`config.mk`:
```
export PLATFORM = asap7
export DESIGN_NAME = out_fm_fifo_to_mem_flat
export DESIGN_NICKNAME = d
export VERILOG_FILES = /design/src/rtl/out_fm_fifo_to_mem_pkg.sv /design/src/rtl/out_fm_fifo_to_mem_if.sv /design/src/rtl/out_fm_fifo_to_mem_nest3_counter.sv /design/src/rtl/out_fm_fifo_to_mem.sv /design/src/flat_wrapper.sv
export SDC_FILE = /design/constraint.sdc
export NUM_CORES = 1
export LEC_CHECK = 0
export BUFFER_PORTS_ARGS = -buffer_cell BUFx2_ASAP7_75t_R
export CAP_MARGIN = 30
export CORE_MARGIN = 1
export CORE_UTILIZATION = 50
export CORNER = BC
export CTS_BUF_LIST = BUFx4_ASAP7_75t_R
export DETAILED_ROUTE_END_ITERATION = 7
export PLACE_DENSITY = 0.71
export REMOVE_ABC_BUFFERS = 1
export SYNTH_ARGS = -nofsm -noshare
export SYNTH_HDL_FRONTEND = slang
export SYNTH_SLANG_ARGS = --single-unit
```
`constraint.sdc`:
```
# times in ps, capacitances in fF
create_clock -name clk -period 1200 [get_ports clk]
set_input_delay 240 -clock clk [delete_from_list [all_inputs] [get_ports clk]]
set_output_delay 240 -clock clk [all_outputs]
set_load 5 [all_outputs]
```
`src/rtl/out_fm_fifo_to_mem_pkg.sv`:
```
// Shared types and constants for the output feature-map write-back engine.
// Holds the FSM state encoding and the word-to-byte scaling used for addressing.
package out_fm_fifo_to_mem_pkg;

  typedef enum logic [2:0] {
    IDLE   = 3'd0,
    FETCH  = 3'd1,
    LOAD   = 3'd2,
    WRITE  = 3'd3,
    FINISH = 3'd4
  } state_e;

  localparam int DW_DEFAULT     = 32;
  localparam int BYTES_PER_WORD = DW_DEFAULT / 8;

  // Byte stride of one data word for an arbitrary word width.
  function automatic int bytes_per_word(input int dw);
    return dw / 8;
  endfunction

endpackage

```
`src/rtl/out_fm_fifo_to_mem_if.sv`:
```
// FIFO read port and Avalon-MM single-beat write port of the write-back engine.
// The master modport is the engine side; the slave modport is the FIFO/memory side.
interface out_fm_fifo_to_mem_if #(
  parameter int AW = 32,
  parameter int DW = 32
) ();

  logic          fifo_pop;
  logic          fifo_empty;
  logic [DW-1:0] data_from_fifo;
  logic [AW-1:0] avm_address;
  logic          avm_write;
  logic [DW-1:0] avm_writedata;
  logic          avm_waitrequest;

  modport master (
    output fifo_pop,
    input  fifo_empty,
    input  data_from_fifo,
    output avm_address,
    output avm_write,
    output avm_writedata,
    input  avm_waitrequest
  );

  modport slave (
    input  fifo_pop,
    output fifo_empty,
    output data_from_fifo,
    input  avm_address,
    input  avm_write,
    input  avm_writedata,
    output avm_waitrequest
  );

endinterface

```
`src/rtl/out_fm_fifo_to_mem_nest3_counter.sv`:
```
// Three-level nested element counter: tc innermost, then tr, then tn outermost.
// last flags the final element of the tile so the caller can finish after consuming it.
module nest3_counter #(
  parameter int CW = 32,
  parameter int Tn = 8,
  parameter int Tr = 16,
  parameter int Tc = 8
) (
  input  logic          clk,
  input  logic          rst,
  input  logic          clr,
  input  logic          en,
  output logic [CW-1:0] tc,
  output logic [CW-1:0] tr,
  output logic [CW-1:0] tn,
  output logic          last
);

  localparam logic [CW-1:0] TC_MAX = CW'(Tc - 1);
  localparam logic [CW-1:0] TR_MAX = CW'(Tr - 1);
  localparam logic [CW-1:0] TN_MAX = CW'(Tn - 1);

  logic [CW-1:0] tc_q, tc_d;
  logic [CW-1:0] tr_q, tr_d;
  logic [CW-1:0] tn_q, tn_d;

  always_comb begin
    tc_d = tc_q;
    tr_d = tr_q;
    tn_d = tn_q;
    if (clr) begin
      tc_d = '0;
      tr_d = '0;
      tn_d = '0;
    end else if (en) begin
      if (tc_q == TC_MAX) begin
        tc_d = '0;
        if (tr_q == TR_MAX) begin
          tr_d = '0;
          tn_d = (tn_q == TN_MAX) ? '0 : tn_q + 1'b1;
        end else begin
          tr_d = tr_q + 1'b1;
        end
      end else begin
        tc_d = tc_q + 1'b1;
      end
    end
  end

  always_ff @(posedge clk) begin
    if (rst) begin
      tc_q <= '0;
      tr_q <= '0;
      tn_q <= '0;
    end else begin
      tc_q <= tc_d;
      tr_q <= tr_d;
      tn_q <= tn_d;
    end
  end

  assign tc   = tc_q;
  assign tr   = tr_q;
  assign tn   = tn_q;
  assign last = (tc_q == TC_MAX) && (tr_q == TR_MAX) && (tn_q == TN_MAX);

endmodule

```
`src/rtl/out_fm_fifo_to_mem.sv`:
```
// Drains one output feature-map tile from a FIFO and writes each in-bounds element
// to memory over Avalon-MM; out-of-bounds elements are popped and dropped.
module out_fm_fifo_to_mem
  import out_fm_fifo_to_mem_pkg::*;
#(
  parameter int CW = 32,
  parameter int AW = 32,
  parameter int DW = 32,
  parameter int N  = 32,
  parameter int R  = 64,
  parameter int C  = 32,
  parameter int Tn = 8,
  parameter int Tr = 16,
  parameter int Tc = 8
) (
  input  logic                 clk,
  input  logic                 rst,
  input  logic                 start,
  output logic                 done,
  input  logic [CW-1:0]        tile_base_n,
  input  logic [CW-1:0]        tile_base_row,
  input  logic [CW-1:0]        tile_base_col,
  input  logic [AW-1:0]        mem_base_addr,
  out_fm_fifo_to_mem_if.master bus
);

  localparam logic [CW:0]   N_L   = (CW+1)'(N);
  localparam logic [CW:0]   R_L   = (CW+1)'(R);
  localparam logic [CW:0]   C_L   = (CW+1)'(C);
  localparam logic [AW-1:0] RC_A  = AW'(R * C);
  localparam logic [AW-1:0] C_A   = AW'(C);
  localparam logic [AW-1:0] BPW_A = AW'(bytes_per_word(DW));

  state_e        state_q, state_d;
  logic [CW-1:0] base_n_q, base_n_d;
  logic [CW-1:0] base_row_q, base_row_d;
  logic [CW-1:0] base_col_q, base_col_d;
  logic [AW-1:0] mem_base_q, mem_base_d;
  logic [AW-1:0] addr_q, addr_d;
  logic [DW-1:0] wdata_q, wdata_d;

  logic          cnt_clr, cnt_en, cnt_last;
  logic [CW-1:0] tc, tr, tn;
  logic          pop_raw, write_raw, done_raw;

  logic [CW:0]   n_sum, row_sum, col_sum;
  logic [AW-1:0] n_a, row_a, col_a, elem_addr;
  logic          elem_legal;

  nest3_counter #(
    .CW (CW),
    .Tn (Tn),
    .Tr (Tr),
    .Tc (Tc)
  ) u_cnt (
    .clk  (clk),
    .rst  (rst),
    .clr  (cnt_clr),
    .en   (cnt_en),
    .tc   (tc),
    .tr   (tr),
    .tn   (tn),
    .last (cnt_last)
  );

  // Bounds are checked one bit wider so a tile near the top of the range cannot wrap into legality.
  always_comb begin
    n_sum      = {1'b0, base_n_q}   + {1'b0, tn};
    row_sum    = {1'b0, base_row_q} + {1'b0, tr};
    col_sum    = {1'b0, base_col_q} + {1'b0, tc};
    elem_legal = (n_sum < N_L) && (row_sum < R_L) && (col_sum < C_L);
    n_a        = AW'(base_n_q)   + AW'(tn);
    row_a      = AW'(base_row_q) + AW'(tr);
    col_a      = AW'(base_col_q) + AW'(tc);
    elem_addr  = mem_base_q + (n_a * RC_A + row_a * C_A + col_a) * BPW_A;
  end

  // NOTE: every signal driven here gets a default first, so no path can leave it unassigned and infer a latch.
  always_comb begin
    state_d    = state_q;
    base_n_d   = base_n_q;
    base_row_d = base_row_q;
    base_col_d = base_col_q;
    mem_base_d = mem_base_q;
    addr_d     = addr_q;
    wdata_d    = wdata_q;
    cnt_clr    = 1'b0;
    cnt_en     = 1'b0;
    pop_raw    = 1'b0;
    write_raw  = 1'b0;
    done_raw   = 1'b0;
    unique case (state_q)
      IDLE: begin
        if (start) begin
          base_n_d   = tile_base_n;
          base_row_d = tile_base_row;
          base_col_d = tile_base_col;
          mem_base_d = mem_base_addr;
          cnt_clr    = 1'b1;
          state_d    = FETCH;
        end
      end
      FETCH: begin
        if (!bus.fifo_empty) begin
          pop_raw = 1'b1;
          state_d = LOAD;
        end
      end
      LOAD: begin
        addr_d  = elem_addr;
        wdata_d = bus.data_from_fifo;
        if (elem_legal) begin
          state_d = WRITE;
        end else begin
          cnt_en  = 1'b1;
          state_d = cnt_last ? FINISH : FETCH;
        end
      end
      WRITE: begin
        write_raw = 1'b1;
        if (!bus.avm_waitrequest) begin
          cnt_en  = 1'b1;
          state_d = cnt_last ? FINISH : FETCH;
        end
      end
      FINISH: begin
        done_raw = 1'b1;
        state_d  = IDLE;
      end
      default: state_d = IDLE;
    endcase
  end

  // NOTE: state flops use non-blocking assignments so every flop samples pre-edge values.
  always_ff @(posedge clk) begin
    if (rst) begin
      state_q    <= IDLE;
      base_n_q   <= '0;
      base_row_q <= '0;
      base_col_q <= '0;
      mem_base_q <= '0;
      addr_q     <= '0;
      wdata_q    <= '0;
    end else begin
      state_q    <= state_d;
      base_n_q   <= base_n_d;
      base_row_q <= base_row_d;
      base_col_q <= base_col_d;
      mem_base_q <= mem_base_d;
      addr_q     <= addr_d;
      wdata_q    <= wdata_d;
    end
  end

  // Strobes are masked while reset is held so no pop or write leaks out of an abandoned tile.
  assign bus.fifo_pop      = pop_raw   & ~rst;
  assign bus.avm_write     = write_raw & ~rst;
  assign done              = done_raw  & ~rst;
  assign bus.avm_address   = addr_q;
  assign bus.avm_writedata = wdata_q;

endmodule

```
`src/flat_wrapper.sv`:
```
// flat-port wrapper written by rule: the top's interface ports become plain ports
module out_fm_fifo_to_mem_flat import out_fm_fifo_to_mem_pkg::*;
#(
  parameter int CW = 32,
  parameter int AW = 32,
  parameter int DW = 32,
  parameter int N  = 32,
  parameter int R  = 64,
  parameter int C  = 32,
  parameter int Tn = 8,
  parameter int Tr = 16,
  parameter int Tc = 8
)
  (clk, rst, start, done, tile_base_n, tile_base_row, tile_base_col, mem_base_addr, bus_fifo_pop, bus_fifo_empty, bus_data_from_fifo, bus_avm_address, bus_avm_write, bus_avm_writedata, bus_avm_waitrequest);
  out_fm_fifo_to_mem_if #(.AW(AW), .DW(DW)) bus_i ();
  input  logic clk;
  input  logic rst;
  input  logic start;
  output logic done;
  input  logic [CW-1:0] tile_base_n;
  input  logic [CW-1:0] tile_base_row;
  input  logic [CW-1:0] tile_base_col;
  input  logic [AW-1:0] mem_base_addr;
  output wire logic [$bits(bus_i.fifo_pop)-1:0] bus_fifo_pop;
  input wire logic [$bits(bus_i.fifo_empty)-1:0] bus_fifo_empty;
  input wire logic [$bits(bus_i.data_from_fifo)-1:0] bus_data_from_fifo;
  output wire logic [$bits(bus_i.avm_address)-1:0] bus_avm_address;
  output wire logic [$bits(bus_i.avm_write)-1:0] bus_avm_write;
  output wire logic [$bits(bus_i.avm_writedata)-1:0] bus_avm_writedata;
  input wire logic [$bits(bus_i.avm_waitrequest)-1:0] bus_avm_waitrequest;
  assign bus_fifo_pop = bus_i.fifo_pop;
  assign bus_i.fifo_empty = bus_fifo_empty;
  assign bus_i.data_from_fifo = bus_data_from_fifo;
  assign bus_avm_address = bus_i.avm_address;
  assign bus_avm_write = bus_i.avm_write;
  assign bus_avm_writedata = bus_i.avm_writedata;
  assign bus_i.avm_waitrequest = bus_avm_waitrequest;
  out_fm_fifo_to_mem #(.CW(CW), .AW(AW), .DW(DW), .N(N), .R(R), .C(C), .Tn(Tn), .Tr(Tr), .Tc(Tc)) u_core (.clk(clk), .rst(rst), .start(start), .done(done), .tile_base_n(tile_base_n), .tile_base_row(tile_base_row), .tile_base_col(tile_base_col), .mem_base_addr(mem_base_addr), .bus(bus_i));
endmodule
```
==> flow_metrics.env, run 1 <==
export IMPL_status="complete, no violations"
export IMPL_hold_viol=0
export IMPL_stdcell_area_sq_um=371
export IMPL_path_delay_family="simple AND/OR/NAND/NOR gates"
export IMPL_p_leak_nw=265
export IMPL_maxSlewHeadroom_pct=28.2
export IMPL_drive_above_1_share_pct=49.0
export IMPL_wl_per_cell_um=2.54
export IMPL_slowest_stage="FAx1"
export IMPL_initial_core_util_pct=50.5
export IMPL_async_flop_share_pct=0
export IMPL_post_cts_repair_setup_buffers=0
export IMPL_startpoint_type="flop"
export IMPL_r2r_slack_ps=486
export IMPL_synthCells=2797
export IMPL_critPathKind="reg -> reg"
export IMPL_synth_top_area_cell="DFFHQNx1"
export IMPL_core_region_area_sq_um=690
export IMPL_max_freq_mhz=1400
export IMPL_finalSetupViolations=0
export IMPL_ys_seq_area_share_pct=24.3
export IMPL_layout_min_cycle_time_ps=714
export IMPL_ctsResizeCount=0
export IMPL_syn2layout_area_growth_pct=6.45
export IMPL_wirelength_um=8140
export IMPL_min_period_over_period_pct=59.5
export IMPL_io_pins=232
export IMPL_die_w_um=28.4
export IMPL_final_util_pct=53.8
export IMPL_r2r_start="u_core.u_cnt.tr[0]"
export IMPL_cts_path_max_buffers=3
export IMPL_viasPerCell=8.11
export IMPL_final_cell_mix="DFFHQNx1 (291), NAND2x1 (245), OA211x2 (237), BUFx2 (231), INVx1 (221)"
export IMPL_layout_commonest_cell="DFFHQNx1"
export IMPL_grt_first_pass_wirelength_um=12400
export IMPL_fin_worst_skew_ps=6.75
export IMPL_syn_area_sq_um=349
export IMPL_cts_tree="built"
export IMPL_required_ps=1271
export IMPL_worstPathMaxFanout=12
export IMPL_nNetsFinal=3143
export IMPL_place_ws_ps=483
export IMPL_clkTransAtPathRegs_ps=13
export IMPL_maxSlewViolCount=0
export IMPL_synthTopCellsByArea="DFFHQNx1 (24%), OA211x2 (7.9%), XNOR2x2 (6.8%)"
export IMPL_cp_data_arrival_time_ps=786
export IMPL_dp_hpwl_um=6320
export IMPL_placedCellCount=3115
export IMPL_rows=97
export IMPL_ys_warn_count=1
export IMPL_fp_dieH_um=28.4
export IMPL_root_buffer="BUFx4"
export IMPL_p_per_area_nw_per_um2=4360
export IMPL_yosys_area_top_type_share_pct=24.3
export IMPL_clock_sinks=291
export IMPL_hp_start="u_core.bus.avm_address[24]"
export IMPL_grt_max_degree=108
export IMPL_crit_start="u_core.u_cnt.tr[0]"
export IMPL_rsz0062_at_grt="false"
export IMPL_hold_path_class="reg -> reg"
export IMPL_io_buffers=231
export IMPL_drc=0
export IMPL_maxCapViolations=0
export IMPL_syn_area_per_cell_sq_um=0.125
export IMPL_crit_buf_inv=0
export IMPL_setup_slack_ps=486
export IMPL_finalSetupTns_ps=0
export IMPL_clk_latency_ps=78
export IMPL_slowest_delay_ps=150
export IMPL_wl_m2_um=3090
export IMPL_vdd_ir_drop_worst_mv=2.07
export IMPL_synthFlopType="DFFHQNx1"
export IMPL_grt_use_total_pct=11.8
export IMPL_grt_overflow_total=0
export IMPL_gp_congestion=0.647
export IMPL_vias=26034
export IMPL_dr_pass1_iters=4
export IMPL_crit_path_end_kind="flop"
export IMPL_antenna_cells=0
export IMPL_cp_cell_sequence="XNOR2x2 -> FAx1 -> NAND3x1 -> AND5x1 -> AO21x1 -> AO21x1 -> XNOR2x2 -> XNOR2x2 -> OR5x1 -> OA211x2 -> OR4x1 -> AND5x1 -> OR3x1 -> AO31x2 -> AO21x1 -> OR5x1 -> AND4x1"
export IMPL_ant_nets=0
export IMPL_layout_cells_non_filler=3209
export IMPL_hold_buffers=0
export IMPL_place_area_sq_um=361
export IMPL_grt_pass1_vias=23893
export IMPL_m4_length_um=772
export IMPL_ys_seq_elements=291
export IMPL_tightestPinTransition_ps=230
export IMPL_m3_length_um=3990
export IMPL_htreeDepth=2
export IMPL_die_area_sq_um=807
export IMPL_cts_buffers=54
export IMPL_synth_distinct_cells=40
export IMPL_first_iter_violations=588
==> cells in the mapped netlist (all sizes together) (43+ instances only) <==
| cell type | count |
|---|---|
| NAND2 | 245 |
| OR4 | 45 |
| OR2 | 197 |
| MAJ | 127 |
| FA | 48 |
| DFFHQN | 291 |
| AND4 | 65 |
| INV | 222 |
| OR3 | 105 |
| OA21 | 131 |
| OAI21 | 45 |
| AOI21 | 43 |
| XNOR2 | 149 |
| AO21 | 113 |
| AND3 | 90 |
| BUF | 165 |
| OA211 | 237 |
| XOR2 | 144 |
| NOR2 | 66 |
| AND2 | 102 |
==> worst paths after layout <==
path                                endpoint  depth (start not counted)
hold / removal    u_core.bus.avm_address[24]                          2
setup reg to reg  u_core.bus.avm_address[28]                         17
setup / recovery  u_core.bus.avm_address[28]                         17
hold reg to reg   u_core.bus.avm_address[24]                          2
==> per-stage QoR <==
step	hold slack [ps]	total power, mW
2_1_floorplan	43.8	1.27
3_3_place_gp	45.7	1.31
3_5_place_dp	45.3	1.32
4_1_cts	46.0	1.62
5_1_grt	47.6	1.67
6_report	45.9	1.62
==> worst min-delay path: stages (launching register included) <==
cell,delay [ps]
DFFHQNx1,38
AO21x1,14
AOI21x1,5
==> layer usage <==
metal | GRT usage [%] | share of wire (%)
M6 | 0 | 0
M7 | 0.132 | 0.12
M5 | 2.65 | 3.4
M4 | 2.73 | 9.5
M3 | 24.5 | 49
M2 | 27.2 | 38
==> sequential cells by signal, indices dropped and copies added (netlist names) <==
register	flops
u_core.mem_base_q	32
u_core.u_cnt.tc	32
u_core.u_cnt.tn	32
u_core.base_row_q	32
u_core.bus.avm_address	32
u_core.base_col_q	32
u_core.state_q	3
u_core.base_n_q	32
u_core.bus.avm_writedata	32
u_core.u_cnt.tr	32
==> cell type report <==
type / instances / area, sq um
clock buffers: 79 / 8.06
fillers: 3539 / 319
inverters: 222 / 9.74
flip-flops and latches: 291 / 84.9
clock inverters: 13 / 0.802
repair buffers: 242 / 18.6
multi-input cells: 2119 / 242
well taps: 243 / 7.09
==> cell families (layout without fill, tap and decap cells) <==
logic type	count (synthesis)	count (layout)	share of synthesized area [%]
simple gates	1008	1008	27.1
buf+inv	387	556	6.27
flops	291	291	24.3
compound gates	643	643	21.2
fa+ha+maj	175	175	7.59
xor+xnor	293	293	13.5
==> power by group <==
group / switching, mW / internal [mW]
combinational: 0.403 / 0.423
sequential: 0.0532 / 0.438
clock: 0.143 / 0.159
total: 0.600 / 1.02
Power figures use the tool's default switching activity.
==> inputs of run 2 (changes only) <==
==> constraint.sdc (replaced) <==
# times in ps, capacitances in fF
create_clock -name clk -period 740 [get_ports clk]
set_input_delay 148 -clock clk [delete_from_list [all_inputs] [get_ports clk]]
set_output_delay 148 -clock clk [all_outputs]
set_load 5 [all_outputs]
==> flow_metrics.env, run 2 (synthesized netlist as in run 1, its figures left out) <==
export IMPL_status="complete, no violations"
export IMPL_path_delay_family="simple AND/OR/NAND/NOR gates"
export IMPL_first_iter_violations=516
export IMPL_vias=26118
export IMPL_fp_dieH_um=28.4
export IMPL_initial_core_util_pct=50.5
export IMPL_final_cell_mix="DFFHQNx1 (291), NAND2x1 (245), OA211x2 (237), BUFx2 (231), INVx1 (221)"
export IMPL_power_switching_mw=0.978
export IMPL_wirelength_um=8140
export IMPL_tightestPinTransition_ps=230
export IMPL_maxSlewHeadroom_pct=28.1
export IMPL_vdd_ir_drop_worst_mv=2.99
export IMPL_cts_buffers=55
export IMPL_antenna_cells=0
export IMPL_maxCapViolations=0
export IMPL_dr_pass1_iters=6
export IMPL_sw_frac_of_total_pct=37.2
export IMPL_hold_path_class="reg -> reg"
export IMPL_core_region_area_sq_um=690
export IMPL_cts_tree="built"
export IMPL_wl_per_cell_um=2.53
export IMPL_p_per_area_nw_per_um2=7070
export IMPL_layout_min_cycle_time_ps=721
export IMPL_layout_commonest_cell="DFFHQNx1"
export IMPL_nNetsFinal=3149
export IMPL_crit_buf_inv=0
export IMPL_drive_above_1_share_pct=49.1
export IMPL_viasPerCell=8.12
export IMPL_grt_first_pass_wirelength_um=12400
export IMPL_crit_path_end_kind="flop"
export IMPL_slowest_stage="FAx1"
export IMPL_combPwrFrac_pct=51.0
export IMPL_io_pins=232
export IMPL_grt_max_degree=95
export IMPL_clock_power_share_pct=18.7
export IMPL_htreeDepth=2
export IMPL_clk_latency_ps=79
export IMPL_required_ps=812
export IMPL_maxSlewViolCount=0
export IMPL_die_w_um=28.4
export IMPL_fillCellCount=3569
export IMPL_internal_power_mw=1.65
export IMPL_ant_nets=0
export IMPL_cts_path_max_buffers=3
export IMPL_ctsResizeCount=0
export IMPL_p_leak_nw=266
export IMPL_root_buffer="BUFx4"
export IMPL_cp_data_arrival_time_ps=793
export IMPL_syn2layout_area_growth_pct=6.55
export IMPL_slowest_delay_ps=152
export IMPL_cp_cell_sequence="XNOR2x2 -> FAx1 -> NAND3x1 -> AND5x1 -> AO21x1 -> AO21x1 -> XNOR2x2 -> XNOR2x2 -> OR5x1 -> OA211x2 -> OR4x1 -> AND5x1 -> OR3x1 -> AO31x2 -> AO21x1 -> OR5x1 -> AND4x1"
export IMPL_gp_congestion=0.656
export IMPL_clkTransAtPathRegs_ps=13
export IMPL_startpoint_type="flop"
export IMPL_worstPathMaxFanout=12
export IMPL_total_power_mw=2.63
export IMPL_grt_pass1_vias=23877
export IMPL_rows=97
export IMPL_finalSetupViolations=0
export IMPL_dp_hpwl_um=6380
export IMPL_io_buffers=231
export IMPL_grt_use_total_pct=11.8
export IMPL_max_freq_mhz=1390
export IMPL_seq_power_share_pct=30.3
export IMPL_grt_overflow_total=0
export IMPL_fin_worst_skew_ps=6.89
export IMPL_critPathKind="reg -> reg"
export IMPL_final_util_pct=53.8
export IMPL_die_area_sq_um=807
export IMPL_clock_sinks=291
export IMPL_hold_viol=0
export IMPL_min_period_over_period_pct=97.4
export IMPL_drc=0
[run 2: cell count changes in the layout (fill, tap and decap cells not counted)]
| cell | delta |
|---|---|
| BUFx16f | -1 |
| INVx3 | +1 |
| INVx2 | +3 |
| BUFx4 | -1 |
| BUFx3 | +6 |
[run 2: path summary, 6_finish.rpt]
path | startpoint | to | slack [ps] | cells past startpoint
max reg2reg | u_core.u_cnt.tr[0] | u_core.bus.avm_address[28] | 19 | 17
min reg2reg | u_core.bus.avm_address[24] | u_core.bus.avm_address[24] | 46 | 2
max | u_core.u_cnt.tr[0] | u_core.bus.avm_address[28] | 19 | 17
min | u_core.bus.avm_address[24] | u_core.bus.avm_address[24] | 46 | 2
[run 2: power groups by stage]
stage	logic (mW)	clock network, mW	registers [mW]
CTS	1.33	0.498	0.795
global placement	1.31	0	0.813
floorplan	1.27	0	0.800
detailed placement	1.33	0	0.814
global route	1.39	0.521	0.800
finish	1.34	0.492	0.795
[run 2: area by class of cell]
type                            count  area [sq um]  share of cell area (%)
Multi-Input combinational cell   2119           242                    65.1
Sequential cell                   291          84.9                    22.9
Timing Repair Buffer              247          18.8                    5.07
Inverter                          222          9.74                    2.62
Clock buffer                       78          7.96                    2.14
Tap cell                          243          7.09                    1.91
Clock inverter                     17          1.05                   0.283
[run 2: worst register-to-register path, delay by kind of cell, from the launching register on]
kind                     cells  stage delay (ps)
AND/OR/NAND/NOR              8              282
XOR/XNOR                     3               90
AO/OA/AOI/OAI                5              132
adder cells (fa/ha/maj)      1              153
flip-flops                   1               58
[run 2: per-layer routing]
layer / share of wire [%] / vias to the layer above / wire (um) / track usage [%]
M1: - / 9932 / - / -
M2: 38 / 14305 / 3130 / 27.5
M3: 48 / 1572 / 3930 / 24.1
M4: 9.1 / 297 / 740 / 2.51
M5: 4.0 / 6 / 322 / 3.26
M6: 0.025 / 6 / 2 / 0.0231
M7: 0.21 / - / 17 / 0.208
[run 2: what timing repair did]
action / in CTS / in global routing
setup buffers: 0 / 1
hold buffers: 0 / 0
hold endpoints to repair: 0 / 0
endpoints found under the setup margin: 0 / 2
[run 2: per-stage QoR]
stage	TNS (ps)	cells	hold WS (ps)	cell area [sq um]	setup slack [ps]
2_1_floorplan	-9155	2632	43.8	336	-219
3_3_place_gp	0	3119	45.7	362	33.3
3_5_place_dp	0	3119	45.0	362	19.9
4_1_cts	0	3214	45.7	371	23.2
5_1_grt	-0.357	3217	48.0	371	-0.357
6_report	0	3217	45.5	371	19.1
==> inputs of run 3 (changes only) <==
--- a/config.mk
+++ b/config.mk
@@ -10,7 +10,7 @@
 export CORE_MARGIN = 1
 export CORE_UTILIZATION = 50
 export CORNER = BC
-export CTS_BUF_LIST = BUFx4_ASAP7_75t_R
+export CTS_BUF_LIST = BUFx8_ASAP7_75t_R BUFx16f_ASAP7_75t_R
 export DETAILED_ROUTE_END_ITERATION = 7
 export PLACE_DENSITY = 0.71
 export REMOVE_ABC_BUFFERS = 1
==> flow_metrics.env, run 3 (synthesized netlist as in run 1, its figures left out) <==
export IMPL_status="complete, no violations"
export IMPL_wl_m2_um=3120
export IMPL_vias=25699
export IMPL_m4_length_um=712
export IMPL_drive_above_1_share_pct=47.9
export IMPL_r2r_slack_ps=23
export IMPL_worstPathMaxFanout=12
export IMPL_regToRegEndpoint="u_core.bus.avm_address[28]"
export IMPL_hold_path_end="u_core.bus.avm_address[24]"
export IMPL_cp_data_arrival_time_ps=780
export IMPL_rsz0062_at_grt="false"
export IMPL_startpoint_type="flop"
export IMPL_core_region_area_sq_um=690
export IMPL_die_w_um=28.4
export IMPL_cts_tree="built"
export IMPL_place_ws_ps=19.9
export IMPL_nNetsFinal=3112
export IMPL_grt_overflow_total=0
export IMPL_final_util_pct=53.7
export IMPL_maxCapViolations=0
export IMPL_layout_commonest_cell="DFFHQNx1"
export IMPL_layout_min_cycle_time_ps=717
export IMPL_p_leak_nw=267
export IMPL_drc=0
export IMPL_final_cell_mix="DFFHQNx1 (291), NAND2x1 (245), OA211x2 (237), BUFx2 (231), INVx1 (223)"
export IMPL_maxSlewHeadroom_pct=28.2
export IMPL_fin_worst_skew_ps=9.40
export IMPL_cts_buffers=18
export IMPL_hold_buffers=0
export IMPL_clock_sinks=291
export IMPL_grt_pass1_vias=23443
export IMPL_r2r_start="u_core.u_cnt.tr[0]"
export IMPL_grt_use_total_pct=11.6
export IMPL_ant_nets=0
export IMPL_crit_path_end_kind="flop"
export IMPL_gp_congestion=0.656
export IMPL_io_buffers=231
export IMPL_cts_path_max_buffers=3
export IMPL_die_area_sq_um=807
export IMPL_antenna_cells=0
export IMPL_syn2layout_area_growth_pct=6.28
export IMPL_max_freq_mhz=1390
export IMPL_hold_viol=0
export IMPL_p_per_area_nw_per_um2=7150
export IMPL_timing_hold_ws_ps=45.5
export IMPL_viasPerCell=8.15
export IMPL_io_pins=232
export IMPL_seqCellArea_sq_um=84.9
export IMPL_clkTransAtPathRegs_ps=14
export IMPL_clk_latency_ps=72
export IMPL_grt_first_pass_wirelength_um=12200
export IMPL_setup_slack_ps=22.7
export IMPL_fillCellCount=3477
export IMPL_maxSlewViolCount=0
export IMPL_critPathKind="reg -> reg"
export IMPL_htreeDepth=1
export IMPL_first_iter_violations=505
export IMPL_m3_length_um=3920
export IMPL_initial_core_util_pct=50.5
export IMPL_fp_dieH_um=28.4
export IMPL_wirelength_um=8050
export IMPL_dr_pass1_iters=4
export IMPL_rows=97
export IMPL_hold_path_class="reg -> reg"
export IMPL_dp_hpwl_um=6380
export IMPL_tightestPinTransition_ps=230
export IMPL_hp_start="u_core.bus.avm_address[24]"
export IMPL_reg2regPathDepth=17
export IMPL_grt_max_degree=95
export IMPL_multi_input_area_sq_um=242
export IMPL_required_ps=803
export IMPL_wl_per_cell_um=2.55
export IMPL_finalSetupViolations=0
export IMPL_vdd_ir_drop_worst_mv=3.45
export IMPL_min_period_over_period_pct=96.9
export IMPL_hold_path_depth=2
export IMPL_root_buffer="BUFx8"
## run 3: cell count changes in the layout (fill, tap and decap cells not counted)
cell	previous run	this run
BUFx8	0	5
INVx3	5	1
CKINVDCx6p67	0	1
INVx2	13	0
INVx1	221	223
INVx6	0	1
BUFx4	78	0
INVx5	0	2
BUFx16f	2	22
## run 3: critical path, cell delays in order (launching register included)
cell      delay (ps)
DFFHQNx1          59
XNOR2x2           33
FAx1             150
NAND3x1           65
AND5x1            57
AO21x1            30
AO21x1            29
XNOR2x2           27
XNOR2x2           29
OR5x1             27
OA211x2           27
OR4x1             29
AND5x1            24
OR3x1             28
AO31x2            17
AO21x1            27
OR5x1             34
AND4x1            15
## run 3: worst max path at each step
stage | cells past startpoint | endpoint | startpoint | slack, ps
CTS | 25 | u_core.bus.avm_address[28] | u_core.u_cnt.tr[0] | 25
floorplan | 5 | u_core.u_cnt.tr[23] | start | -219
global route | 26 | u_core.bus.avm_address[28] | u_core.u_cnt.tr[0] | 2
finish | 17 | u_core.bus.avm_address[28] | u_core.u_cnt.tr[0] | 23
global placement | 25 | u_core.bus.avm_address[28] | u_core.u_cnt.tr[0] | 33
detailed placement | 25 | u_core.bus.avm_address[28] | u_core.u_cnt.tr[0] | 20
## run 3: what timing repair did
action,in CTS,in global routing
endpoints found under the setup margin,0,2
endpoints found under the hold margin,0,0
setup buffers,0,1
gates resized for setup,0,0
## run 3: area by class of cell
class                           count  share of cell area [%]
Multi-Input combinational cell   2119                    65.3
Sequential cell                   291                    22.9
Timing Repair Buffer              247                    5.08
Inverter                          222                    2.63
Clock buffer                       25                    1.97
Tap cell                          243                    1.91
Clock inverter                      6                   0.205
## run 3: power breakdown
| part | switching [mW] | leakage [nW] | total, mW | internal, mW |
|---|---|---|---|---|
| logic | 0.655 | 212 | 1.34 | 0.685 |
| clock network | 0.230 | 7.69 | 0.512 | 0.282 |
| registers | 0.0858 | 47.4 | 0.795 | 0.709 |
| total | 0.971 | 267 | 2.65 | 1.68 |
## run 3: per-stage QoR
step / power [mW] / TNS (ps) / instance area (sq um) / cells
after floorplan: 2.07 / -9155 / 336 / 2632
after global placement: 2.13 / 0 / 362 / 3119
after detailed placement: 2.14 / 0 / 362 / 3119
after CTS: 2.64 / 0 / 370 / 3150
after global routing: 2.72 / 0 / 370 / 3153
final: 2.65 / 0 / 370 / 3153
## run 3: layer usage
metal  vias to the layer above  GRT usage, %  share of wire, %
M5                           6          2.41               3.5
M2                       14139          27.5                39
M1                        9832             -                 -
M4                         238          2.20               8.8
M7                           -         0.208              0.20
M6                           4        0.0231             0.025
M3                        1480          24.1                49
